### config.mk
export PLATFORM = asap7
export DESIGN_NAME = sipo_deserializer
export DESIGN_NICKNAME = d
export VERILOG_FILES = /design/src/rtl/sipo_deserializer_pkg.sv /design/src/rtl/sipo_shift_core.sv /design/src/rtl/sipo_deserializer.sv
export SDC_FILE = /design/constraint.sdc
export NUM_CORES = 1
export LEC_CHECK = 0
export BUFFER_PORTS_ARGS = -buffer_cell BUFx2_ASAP7_75t_R
export CAP_MARGIN = 0
export CORE_UTILIZATION = 35
export CORNER = TC
export CTS_CLUSTER_DIAMETER = 8
export DETAILED_ROUTE_END_ITERATION = 12
export GPL_TIMING_DRIVEN = 0
export PLACE_DENSITY_LB_ADDON = 0.3
export SYNTH_ARGS = -nofsm -noshare
export SYNTH_HDL_FRONTEND = slang
export SYNTH_SLANG_ARGS = --single-unit
### constraint.sdc
# times in ps, capacitances in fF
create_clock -name clk -period 250 [get_ports clk]
set_clock_uncertainty 20 [all_clocks]
set_input_delay 12.5 -clock clk [delete_from_list [all_inputs] [get_ports clk]]
set_output_delay 12.5 -clock clk [all_outputs]
set_load 0.5 [all_outputs]
### src/rtl/sipo_deserializer_pkg.sv
// Shared constants and types for the serial-in/parallel-out deserializer.
// Holds the default word width, counter-width helper and bit-order encoding.
package sipo_deserializer_pkg;

    localparam int DEFAULT_N = 4;

    typedef enum logic {
        ORDER_LSB_FIRST = 1'b0,
        ORDER_MSB_FIRST = 1'b1
    } bit_order_e;

    // Width of a counter holding 0..n-1, never narrower than one bit.
    function automatic int cnt_width(input int n);
        return (n <= 2) ? 1 : $clog2(n);
    endfunction

endpackage

### src/rtl/sipo_shift_core.sv
// Shift register and bit-position counter; flags the edge that completes a word
// and presents the assembled word (including the bit captured on that edge).
module sipo_shift_core
    import sipo_deserializer_pkg::*;
#(
    parameter int N         = DEFAULT_N,
    parameter bit MSB_FIRST = 1'b1,
    localparam int CW       = cnt_width(N)
) (
    input  logic          clk,
    input  logic          rst,
    input  logic          serial_in,
    input  logic          serial_en,
    input  logic          sync_clr,
    output logic          word_done,
    output logic [N-1:0]  word,
    output logic [CW-1:0] bit_cnt
);

    localparam bit_order_e ORDER = MSB_FIRST ? ORDER_MSB_FIRST : ORDER_LSB_FIRST;

    logic [N-1:0]  sreg;
    logic [N-1:0]  shift_next;
    logic [CW-1:0] cnt;
    logic          capture;

    generate
        if (ORDER == ORDER_MSB_FIRST) begin : g_msb
            assign shift_next = {sreg[N-2:0], serial_in};
        end else begin : g_lsb
            assign shift_next = {serial_in, sreg[N-1:1]};
        end
    endgenerate

    assign capture   = serial_en & ~sync_clr;
    assign word_done = capture & (cnt == CW'(N - 1));
    // Word is taken from the next-state value so it is usable on the completing edge.
    assign word      = shift_next;
    assign bit_cnt   = cnt;

    always_ff @(posedge clk or negedge rst) begin
        if (!rst) begin
            sreg <= '0;
            cnt  <= '0;
        end else if (sync_clr) begin
            cnt <= '0;
        end else if (serial_en) begin
            sreg <= shift_next;
            cnt  <= word_done ? '0 : cnt + CW'(1);
        end
    end

endmodule

### src/rtl/sipo_deserializer.sv
// Serial-to-parallel deserializer: one-word holding buffer with valid/ready
// output handshake and a sticky overrun flag for words dropped while full.
module sipo_deserializer
    import sipo_deserializer_pkg::*;
#(
    parameter int N         = DEFAULT_N,
    parameter bit MSB_FIRST = 1'b1,
    localparam int CW       = cnt_width(N)
) (
    input  logic          clk,
    input  logic          rst,
    input  logic          serial_in,
    input  logic          serial_en,
    input  logic          sync_clr,
    input  logic          ovr_clr,
    input  logic          data_ready,
    output logic [N-1:0]  data_out,
    output logic          data_valid,
    output logic [CW-1:0] bit_cnt,
    output logic          overrun
);

    logic         word_done;
    logic [N-1:0] word;
    logic         xfer;
    logic         load;
    logic         drop;

    sipo_shift_core #(
        .N         (N),
        .MSB_FIRST (MSB_FIRST)
    ) u_core (
        .clk       (clk),
        .rst       (rst),
        .serial_in (serial_in),
        .serial_en (serial_en),
        .sync_clr  (sync_clr),
        .word_done (word_done),
        .word      (word),
        .bit_cnt   (bit_cnt)
    );

    assign xfer = data_valid & data_ready;
    assign load = word_done & (~data_valid | data_ready);
    assign drop = word_done & data_valid & ~data_ready;

    always_ff @(posedge clk or negedge rst) begin
        if (!rst) begin
            data_out   <= '0;
            data_valid <= 1'b0;
        end else if (load) begin
            data_out   <= word;
            data_valid <= 1'b1;
        end else if (xfer) begin
            data_valid <= 1'b0;
        end
    end

    // A drop on the same edge as a clear wins so no overrun event is lost.
    always_ff @(posedge clk or negedge rst) begin
        if (!rst) begin
            overrun <= 1'b0;
        end else if (drop) begin
            overrun <= 1'b1;
        end else if (ovr_clr) begin
            overrun <= 1'b0;
        end
    end

endmodule

==> out/qor.csv, run 1 <==
metric;value;unit
outcome;finished clean;
grt_remaining_overflow;0;
rsz0062_at_grt;false;
n_antenna_cell;0;
drtPass1Iterations;3;
syn-cell-area;8.034;sq um
num_rows;17;
ys_types;19;
first_iter_violations;7;
place.gp.congestion;0.4622;
grt_pass1_vias;622;
numCtsBuffers;3;
rrSetupSlack;31;ps
yosys_warnings;1;
design.core.area;21.81;sq um
final.setup.tns;0;ps
end_kind;register;
hold_start;ovr_clr;
worstPathMaxFanout;5;
crit_arrival;224;ps
mostFrequentLayoutCells;BUFx2, DFFASRHQNx1, TIEHIx1;
yosysSeqAreaShare;51.91;%
cts_num_sinks;11;
vias;600;
syn_to_final_growth;47.72;%
clockRootBuffer;BUFx2;
timing.slew.headroom;85.21;%
track_usage;4.568;%
wirelength;139;microns
htreeDepth;1;
mostFrequentLayoutCell;BUFx2;
ys_ff_latch;11;
yosysTopAreaCellShare;51.91;%
cp-start-kind;register;
fmax;4574;MHz
grt_max_degree;12;
drc_errors;0;
pin_count;15;
place_hpwl;106;microns
insertion_delay;40;ps
nets;104;
start_util;36.83;%
slew_viol_final;0;
cts_tree;done;
hold_viol;0;
io_buffer_count;13;
synth_top_area_cell;DFFASRHQNx1;
critical_path_class;register to register;
syn_inst;53;
crit_path_end;overrun;
clockBufferDepth;2;
die_area;46.10;sq um
p_per_area;10760;mW/mm^2
r2r-end;overrun;
rr_worst_depth;4;
hold_path.class;input pin to register;
drive_gt1_share;51.04;%
hold_ws;6.882;ps
finalSetupViolations;0;
cap_viol_max_count;0;
fin_crit_sh;87.45;%
crit_required;255;ps
ant_nets;0;
irDropWorstVdd;3.085;mV
die_x;6.790;microns
regArea;4.170;sq um
avgSynthCellArea;0.1516;sq um
layout_min_cycle_time;218.6;ps
die_height;6.790;microns
leakage;8.092;nW
r2r_start;u_core.bit_cnt[0];
vias_per_cell;4.615;
clk_pin_slew;20;ps
crit_start;u_core.bit_cnt[0];
fillCellCount;137;
multi_input_area;2.989;sq um
grt_pass1_wl;249;microns
wl_per_cell;1.069;microns
ys_top_cells_by_area;DFFASRHQNx1, OA21x2, OR5x1, INVx1, AO21x1;
worst_pin_slew;47.32;ps
## how the worst min path moves through the flow
stage / slack (ps) / to / depth (start not counted)
CTS: 6 / overrun / 5
floorplan: -29 / data_out[0] / 0
detailed placement: -4 / u_core.sreg[0] / 1
global placement: -4 / u_core.sreg[1] / 1
global route: 4 / overrun / 5
finish: 7 / overrun / 5
## metrics by stage
stage,instance area (sq um),std cells,setup WS [ps],power (mW),util [%]
3_5_place_dp,10.41,110,43.88,0.09139,47.73
3_3_place_gp,10.41,110,43.88,0.09095,47.73
4_1_cts,11.87,130,31.68,0.1278,54.41
6_report,11.87,130,31.39,0.1277,54.41
2_1_floorplan,8.471,63,49.52,0.07897,-
5_1_grt,11.87,130,28.46,0.1333,54.41
## registers in the layout, indices dropped and copies added, names as in the netlist
| register | count |
|---|---|
| data_out | 4 |
| u_core.sreg | 3 |
| overrun | 1 |
| data_valid | 1 |
| u_core.bit_cnt | 2 |
## area by class of cell
class                   instances  share of cell area [%]
multi-input cells              27                   25.18
tie cells                      11                   4.054
clock buffers                   4                   2.457
flip-flops and latches         11                   35.14
inverters                      13                   6.020
repair buffers                 29                   17.81
plain buffers                   1                  0.9828
well taps                      34                   8.354
## kinds of logic (layout without fill, tap and decap cells)
kind of cell | after synthesis | in the layout | synth area share, %
flip-flops | 11 | 11 | 51.91
other | 1 | 11 | 0.5445
AO/OA/AOI/OAI | 11 | 11 | 13.79
XOR/XNOR | 1 | 1 | 1.996
buffers and inverters | 14 | 47 | 10.34
AND/OR/NAND/NOR | 15 | 15 | 21.42
## synthesized netlist by cell type
| library cell | instances |
|---|---|
| DFFASRHQNx1 | 11 |
| AND2x2 | 1 |
| AO21x1 | 4 |
| INVx8 | 1 |
| OAI22x1 | 1 |
| BUFx4f | 1 |
| OR2x2 | 1 |
| OR2x6 | 1 |
| OR3x1 | 2 |
| INVx1 | 9 |
| NAND2x1 | 2 |
| OR5x1 | 4 |
| INVx2 | 3 |
| AND5x2 | 1 |
| XNOR2x2 | 1 |
| TIEHIx1 | 1 |
| OA21x2 | 6 |
| AND3x1 | 2 |
| NOR2x1 | 1 |
## timing repair
item                      in CTS  in global routing
hold buffers                  16                  0
hold endpoints to repair      18                  0
setup buffers                  0                  0
gates resized for setup        0                  0
## per-layer routing
metal,routed length [microns],GRT usage [%],part of all wire [%]
M2,48,8.955,35
M3,67,8.582,48
M4,17,2.214,12
M5,6,2.857,4.3
M6,0,0,0
M7,0,0,0
## power by group
group          internal (mW)  leakage [nW]  total, mW  switching, mW
sequential            0.0516          1.78     0.0552        0.00354
combinational         0.0221          6.03     0.0390         0.0169
clock                 0.0162         0.273     0.0335         0.0173
total                 0.0899          8.09      0.128         0.0378
## critical path, stage by stage (launching register included)
cell and delay [ps]:
DFFASRHQNx1 75, OR2x2 36, OR3x1 37, OAI22x1 16, BUFx2 20
Note: power is estimated with default switching activity, not from simulation.
==> run 2, diff against run 1 <==
--- a/config.mk
+++ b/config.mk
@@ -6,7 +6,6 @@
 export NUM_CORES = 1
 export LEC_CHECK = 0
 export BUFFER_PORTS_ARGS = -buffer_cell BUFx2_ASAP7_75t_R
-export CAP_MARGIN = 0
 export CORE_UTILIZATION = 35
 export CORNER = TC
 export CTS_CLUSTER_DIAMETER = 8
==> constraint.sdc (replaced) <==
# times in ps, capacitances in fF
create_clock -name clk -period 200 [get_ports clk]
set_clock_uncertainty 20 [all_clocks]
set_input_delay 10 -clock clk [delete_from_list [all_inputs] [get_ports clk]]
set_output_delay 10 -clock clk [all_outputs]
set_load 0.5 [all_outputs]
==> run 2 against run 1 <==
Net effect:
- sequential power rose by 25%
- largest cell class unchanged
- largest power group unchanged
- global-route usage fell by 0.44 points
- count of clock-buffer cells in the layout did not move
- setup slack got worse by 30 ps
- critical path type unchanged
- combinational power rose by 25%
- clock power rose by 24%
- flip-flop and latch count did not move
- die area did not move
- via count rose by 0.17%
- power rose by 25%
- wire length fell by 4.3%
==> out/qor.csv, run 2 (same netlist as run 1, synthesis figures left out) <==
metric;value;unit;change
drtPass1Iterations;2;;-1
insertion_delay;40;ps;about the same
finalSetupViolations;0;;unchanged
hold_viol;0;;unchanged
worstPathMaxFanout;5;;unchanged
clockBufferDepth;2;;unchanged
cts_tree;done;;
first_iter_violations;8;;+1
end_kind;register;;
path_cells;OR2x2 -> OR5x1 -> OA21x2;;
grt_pass1_wl;233;microns;-6.4%
p_total;0.1593;mW;+25%
timing.slew.headroom;84.95;%;-0.26 points
numCtsBuffers;3;;unchanged
slew_viol_final;0;;unchanged
largest_register_ffs;4;;unchanged
ant_nets;0;;unchanged
rr_worst_depth;3;;-1
mostFrequentLayoutCell;BUFx2;;
mostFrequentLayoutCells;BUFx2, DFFASRHQNx1, TIEHIx1;;
clk_pin_slew;20;ps;about the same
layout_min_cycle_time;198.5;ps;-20.13 ps
pin_count;15;;unchanged
registers.top_by_ff_count;data_out;;
grt_pass1_vias;569;;-8.5%
place_hpwl;105.1;microns;-0.85%
crit_path_top_delay_cell;DFFASRHQNx1;;
grt_remaining_overflow;0;;unchanged
io_buffer_count;13;;unchanged
num_rows;17;;unchanged
vias_per_cell;4.659;;+0.94%
cts_num_sinks;11;;unchanged
cp.depth;3;;-1
crit_required;216;ps;-39 ps
drc_errors;0;;unchanged
start_util;36.83;%;unchanged
wl_per_cell;1.031;microns;-3.6%
cp_slowest_stage_delay;73;ps;-2 ps
fmax;5038;MHz;+10%
fin_crit_sh;99.24;%;+12 points
clockRootBuffer;BUFx2;;
place.gp.congestion;0.4600;;-0.48%
drive_gt1_share;50.53;%;-0.52 points
die_height;6.790;microns;unchanged
cp_top_family;simple AND/OR/NAND/NOR gates;;
p_per_area;13470;mW/mm^2;+25%
nets;103;;-0.96%
worst_pin_slew;48.15;ps;+0.8301 ps
placed_cells;110;;unchanged
final_cells;129;;-0.77%
wirelength;133;microns;-4.3%
design.core.area;21.81;sq um;unchanged
die_x;6.790;microns;unchanged
crit_arrival;215;ps;-9 ps
n_antenna_cell;0;;unchanged
hold_path.class;input pin to register;;
whs_path_depth;4;;-1
grt_max_degree;12;;unchanged
utilization;54.21;%;-0.20 points
cap_viol_max_count;0;;unchanged
track_usage;4.132;%;-0.44 points
final.setup.tns;0;ps;unchanged
rsz0062_at_grt;true;;
vias;601;;+0.17%
critical_path_class;register to register;;
syn_to_final_growth;47.18;%;
ctsResizeCount;0;;unchanged
irDropWorstVdd;3.666;mV;+19%
htreeDepth;1;;unchanged
outcome;finished clean;;
die_area;46.10;sq um;unchanged
cp-start-kind;register;;
leakage;8.050;nW;-0.51%
cp_num_buf_inv;0;;-1
==> run 2: changes by cell type in the layout (fill, tap and decap cells not counted) <==
cell | before | now
BUFx3 | 0 | 2
BUFx2 | 33 | 30
==> run 2: final timing paths <==
check / start / to / slack, ps
worst min register to register: overrun / overrun / 37
max in group asynchronous: rst / data_valid / 133
worst max-delay path: u_core.bit_cnt[0] / data_out[2] / 2
worst min-delay path: sync_clr / data_valid / 2
min in group asynchronous: rst / u_core.sreg[0] / 7
worst max register to register: u_core.bit_cnt[0] / data_out[2] / 2
==> run 2: repair_timing <==
action	in CTS	in global routing
cloned	0	0
setup buffers	2	0
setup endpoints to repair	6	4
pin swaps	4	0
hold buffers	13	0
hold endpoints to repair	18	0
==> run 2: stage by stage <==
stage	hold WS [ps]	worst slack (ps)	cell area, sq um
finish	1.982	1.520	11.82
floorplan	-31.16	-0.1995	8.471
global route	1.799	-2.674	11.82
CTS	1.579	0.8715	11.82
detailed placement	-5.892	-7.221	10.41
global placement	-6.289	-5.980	10.41
==> run 2: tightest hold or removal path, cell delays in order <==
cell     delay (ps)
BUFx2            13
BUFx2            21
OR3x1            22
NAND2x1          10
==> run 2: where the power goes <==
group	switching [mW]	total (mW)	internal, mW	leakage, nW
Sequential	0.00422	0.0688	0.0645	1.78
Clock	0.0214	0.0417	0.0202	0.273
Combinational	0.0208	0.0488	0.0280	5.99
Total	0.0465	0.159	0.113	8.05
==> run 2: per-layer routing <==
metal / up-vias / routed length [microns] / GRT usage (%)
M7: - / 0 / 0
M6: 0 / 0 / 0
M5: 0 / 9 / 2.365
M4: 12 / 14 / 2.117
M3: 33 / 61 / 7.491
M2: 309 / 48 / 8.524
M1: 247 / - / -
==> run 2: layout make-up <==
class,instances,area (sq um)
fill,138,9.987
timing repair buffer,28,2.070
tie,11,0.4811
buffer,1,0.1166
inverter,13,0.7144
sequential,11,4.170
tap,34,0.9914
multi-input combinational,27,2.989
clock buffer,4,0.2916
==> run 3, diff against run 2 <==
--- a/config.mk
+++ b/config.mk
@@ -14,4 +14,6 @@
 export PLACE_DENSITY_LB_ADDON = 0.3
 export SYNTH_ARGS = -nofsm -noshare
 export SYNTH_HDL_FRONTEND = slang
+export SYNTH_HIERARCHICAL = 1
+export SYNTH_MINIMUM_KEEP_SIZE = 0
 export SYNTH_SLANG_ARGS = --single-unit
==> run 3 against run 2 <==
Net effect:
- the flow now finishes with violations (setup timing)
- setup slack lost 12 ps
- sequential power is 9.6% lower
- first-iteration DRC count grew 50%
- clock power grew 1%
- critical path type unchanged
- largest cell class unchanged
==> out/qor.csv, run 3 <==
metric;value;unit;change
dp_slack;-21.34;ps;-14.12 ps
largest_register_ffs;4;;unchanged
place_hpwl;98.20;microns;-6.6%
syn_inst;54;;+1.9%
irDropWorstVdd;3.643;mV;-0.64%
cap_viol_max_count;0;;unchanged
layout_min_cycle_time;210.3;ps;+11.82 ps
r2r_start;u_core/bit_cnt[1];;
m2_length;47;microns;-2.1%
cts_tree;done;;
cp_top_family;flip-flops;;
clockPowerShare;28.6;%;+2.4 points
grt_max_degree;12;;unchanged
grt_pass1_wl;226;microns;-3.0%
syn_to_final_growth;52.96;%;
pin_count;15;;unchanged
cp_num_buf_inv;1;;+1
synth_top_area_cell;DFFASRHQNx1;;
fin_ws;-10.30;ps;-11.82 ps
n_antenna_cell;0;;unchanged
grt_pass1_vias;594;;+4.4%
p_per_area;12590;mW/mm^2;-6.5%
hold_start;sync_clr;;
sw_frac_of_total;29.32;%;+0.15 points
synth_ff_type;DFFASRHQNx1;;
critical_path_class;register to register;;
avgSynthCellArea;0.1417;sq um;-6.5%
fin_crit_sh;105.1;%;+5.9 points
p_comb_share;29.2;%;-1.5 points
clockBufferDepth;2;;unchanged
ys_types;21;;+2
cts_num_sinks;11;;unchanged
path_cells;OR4x1 -> INVx2 -> OA211x2 -> AO21x2;;
drive_gt1_share;57.58;%;+7.0 points
clockRootBuffer;BUFx2;;
crit_arrival;214;ps;about the same
ys_ff_latch;11;;unchanged
htreeDepth;1;;unchanged
track_usage;4.372;%;+0.24 points
drtPass1Iterations;2;;unchanged
rsz0062_at_grt;true;;
route.m4.wl;9;microns;-36%
syn-cell-area;7.654;sq um;-4.7%
slew_viol_final;0;;unchanged
yosysTopAreaCellShare;54.48;%;+2.6 points
num_rows;17;;unchanged
end_kind;register;;
ctsResizeCount;0;;unchanged
io_buffer_count;14;;+1
die_x;6.676;microns;-1.7%
wl_per_cell;1.015;microns;-1.5%
mostFrequentLayoutCell;BUFx2;;
die_area;44.57;sq um;-3.3%
worstPathMaxFanout;6;;+1
synth.most_common_cell;DFFASRHQNx1;;
intPower;0.1042;mW;-7.6%
yosys_warnings;33;;+32
start_util;35.91;%;-0.93 points
cp_slowest_stage_delay;68;ps;-6 ps
insertion_delay;40;ps;about the same
wl_m3;70;microns;+15%
yosysSeqAreaShare;54.48;%;+2.6 points
vias_per_cell;4.519;;-3.0%
design.core.area;21.32;sq um;-2.3%
hold_viol;0;;unchanged
worst_pin_slew;61.56;ps;+13.42 ps
grt_remaining_overflow;0;;unchanged
seq_power_share;42.2;%;-1.0 points
die_height;6.676;microns;-1.7%
clk_pin_slew;21;ps;about the same
ys_top_cells_by_area;DFFASRHQNx1, AO21x2, OA211x2, INVx1, AO21x1;;
p_total;0.1474;mW;-7.4%
nets;107;;+3.9%
wirelength;135;microns;+1.5%
crit_required;204;ps;-12 ps
async_reset_ff_share;100.0;%;unchanged
ant_nets;0;;unchanged
place.gp.congestion;0.4694;;+2.0%
finalSetupViolations;6;;+6
fmax;4755;MHz;-5.6%
ys_top_cells_by_count;DFFASRHQNx1, INVx1, AO21x2;;
crit_start;u_core/bit_cnt[1];;
vias;601;;unchanged
leakage;8.444;nW;+4.9%
violations;setup timing;;
mostFrequentLayoutCells;BUFx2, DFFASRHQNx1, TIEHIx1;;
numCtsBuffers;3;;unchanged
timing.slew.headroom;80.76;%;-4.2 points
crit_path_top_delay_cell;DFFASRHQNx1;;
drc_errors;0;;unchanged
registers.top_by_ff_count;data_out;;
first_iter_violations;12;;+4
cp-start-kind;register;;
outcome;finished with violations;;
hold_path.class;input pin to register;;
utilization;54.92;%;+0.71 points
dr.max_layer_used;M5;;
p_sw;0.04323;mW;-6.9%
==> run 3: cell types whose count changed after synthesis, sizes merged <==
cell / change
AO22: +1
OR5: -4
OA21: -4
OAI22: -1
NAND2: -1
OAI21: +1
TIEHI: +1
INV: +2
OR2: -1
AND5: -1
OR4: +1
OR3: -1
OA211: +4
AO21: +4
==> run 3: worst paths after layout <==
check	slack, ps	endpoint	depth (start not counted)
max reg2reg	-10	data_out[0]	4
max in group asynchronous	132	u_core/sreg[2]	5
max	-10	data_out[0]	4
min	5	u_core/bit_cnt[0]	4
min in group asynchronous	9	data_valid	5
min reg2reg	50	overrun	2
==> run 3: through the flow <==
step                      cells  hold WS, ps  instance area [sq um]  setup TNS (ps)
after global placement      111       -5.749                  10.06          -80.35
final                       133        4.766                  11.71          -44.03
after detailed placement    111       -5.807                  10.06          -82.37
after global routing        133        1.987                  11.71          -68.74
after CTS                   131        2.545                  11.55          -69.21
after floorplan              63       -31.16                  8.048          -52.79
==> run 3: metal layers <==
layer / vias up / GRT usage, %
M4: 12 / 2.332
M7: - / 0
M1: 248 / -
M2: 315 / 7.720
M6: 0 / 0
M3: 26 / 8.625
M5: 0 / 2.985
==> run 3: repair_timing <==
action | in CTS | in global routing
setup endpoints to repair | 6 | 6
hold buffers | 14 | 1
endpoints found under the hold margin | 22 | 1
setup buffers | 2 | 1
pin swaps | 1 | 1
==> run 3: kinds of logic (layout without fill, tap and decap cells) <==
group | after synthesis | after routing | synth area share, %
flip-flops | 11 | 11 | 54.48
AO/OA/AOI/OAI | 16 | 16 | 22.10
AND/OR/NAND/NOR | 8 | 8 | 9.524
buffers and inverters | 16 | 52 | 10.67
XOR/XNOR | 1 | 1 | 2.095
other | 2 | 11 | 1.143
==> run 3: tightest hold or removal path, cell delays in order <==
cell    delay [ps]
BUFx2           13
BUFx2           17
INVx1           15
AND2x2          25
==> run 3: layout make-up <==
class | count | area [sq um]
repair buffers | 32 | 2.377
multi-input cells | 25 | 2.581
well taps | 34 | 0.9914
tie cells | 11 | 0.4811
plain buffers | 1 | 0.07290
inverters | 15 | 0.7436
clock buffers | 4 | 0.2916
flip-flops and latches | 11 | 4.170
fillers | 116 | 9.608
==> run 3: power by group through the flow <==
| stage | sequential (mW) | clock, mW | combinational [mW] |
|---|---|---|---|
| 2_1_floorplan | 0.0640 | 0 | 0.0228 |
| 3_3_place_gp | 0.0643 | 0 | 0.0353 |
| 3_5_place_dp | 0.0644 | 0 | 0.0357 |
| 4_1_cts | 0.0623 | 0.0424 | 0.0423 |
| 5_1_grt | 0.0626 | 0.0466 | 0.0457 |
| 6_report | 0.0622 | 0.0422 | 0.0430 |
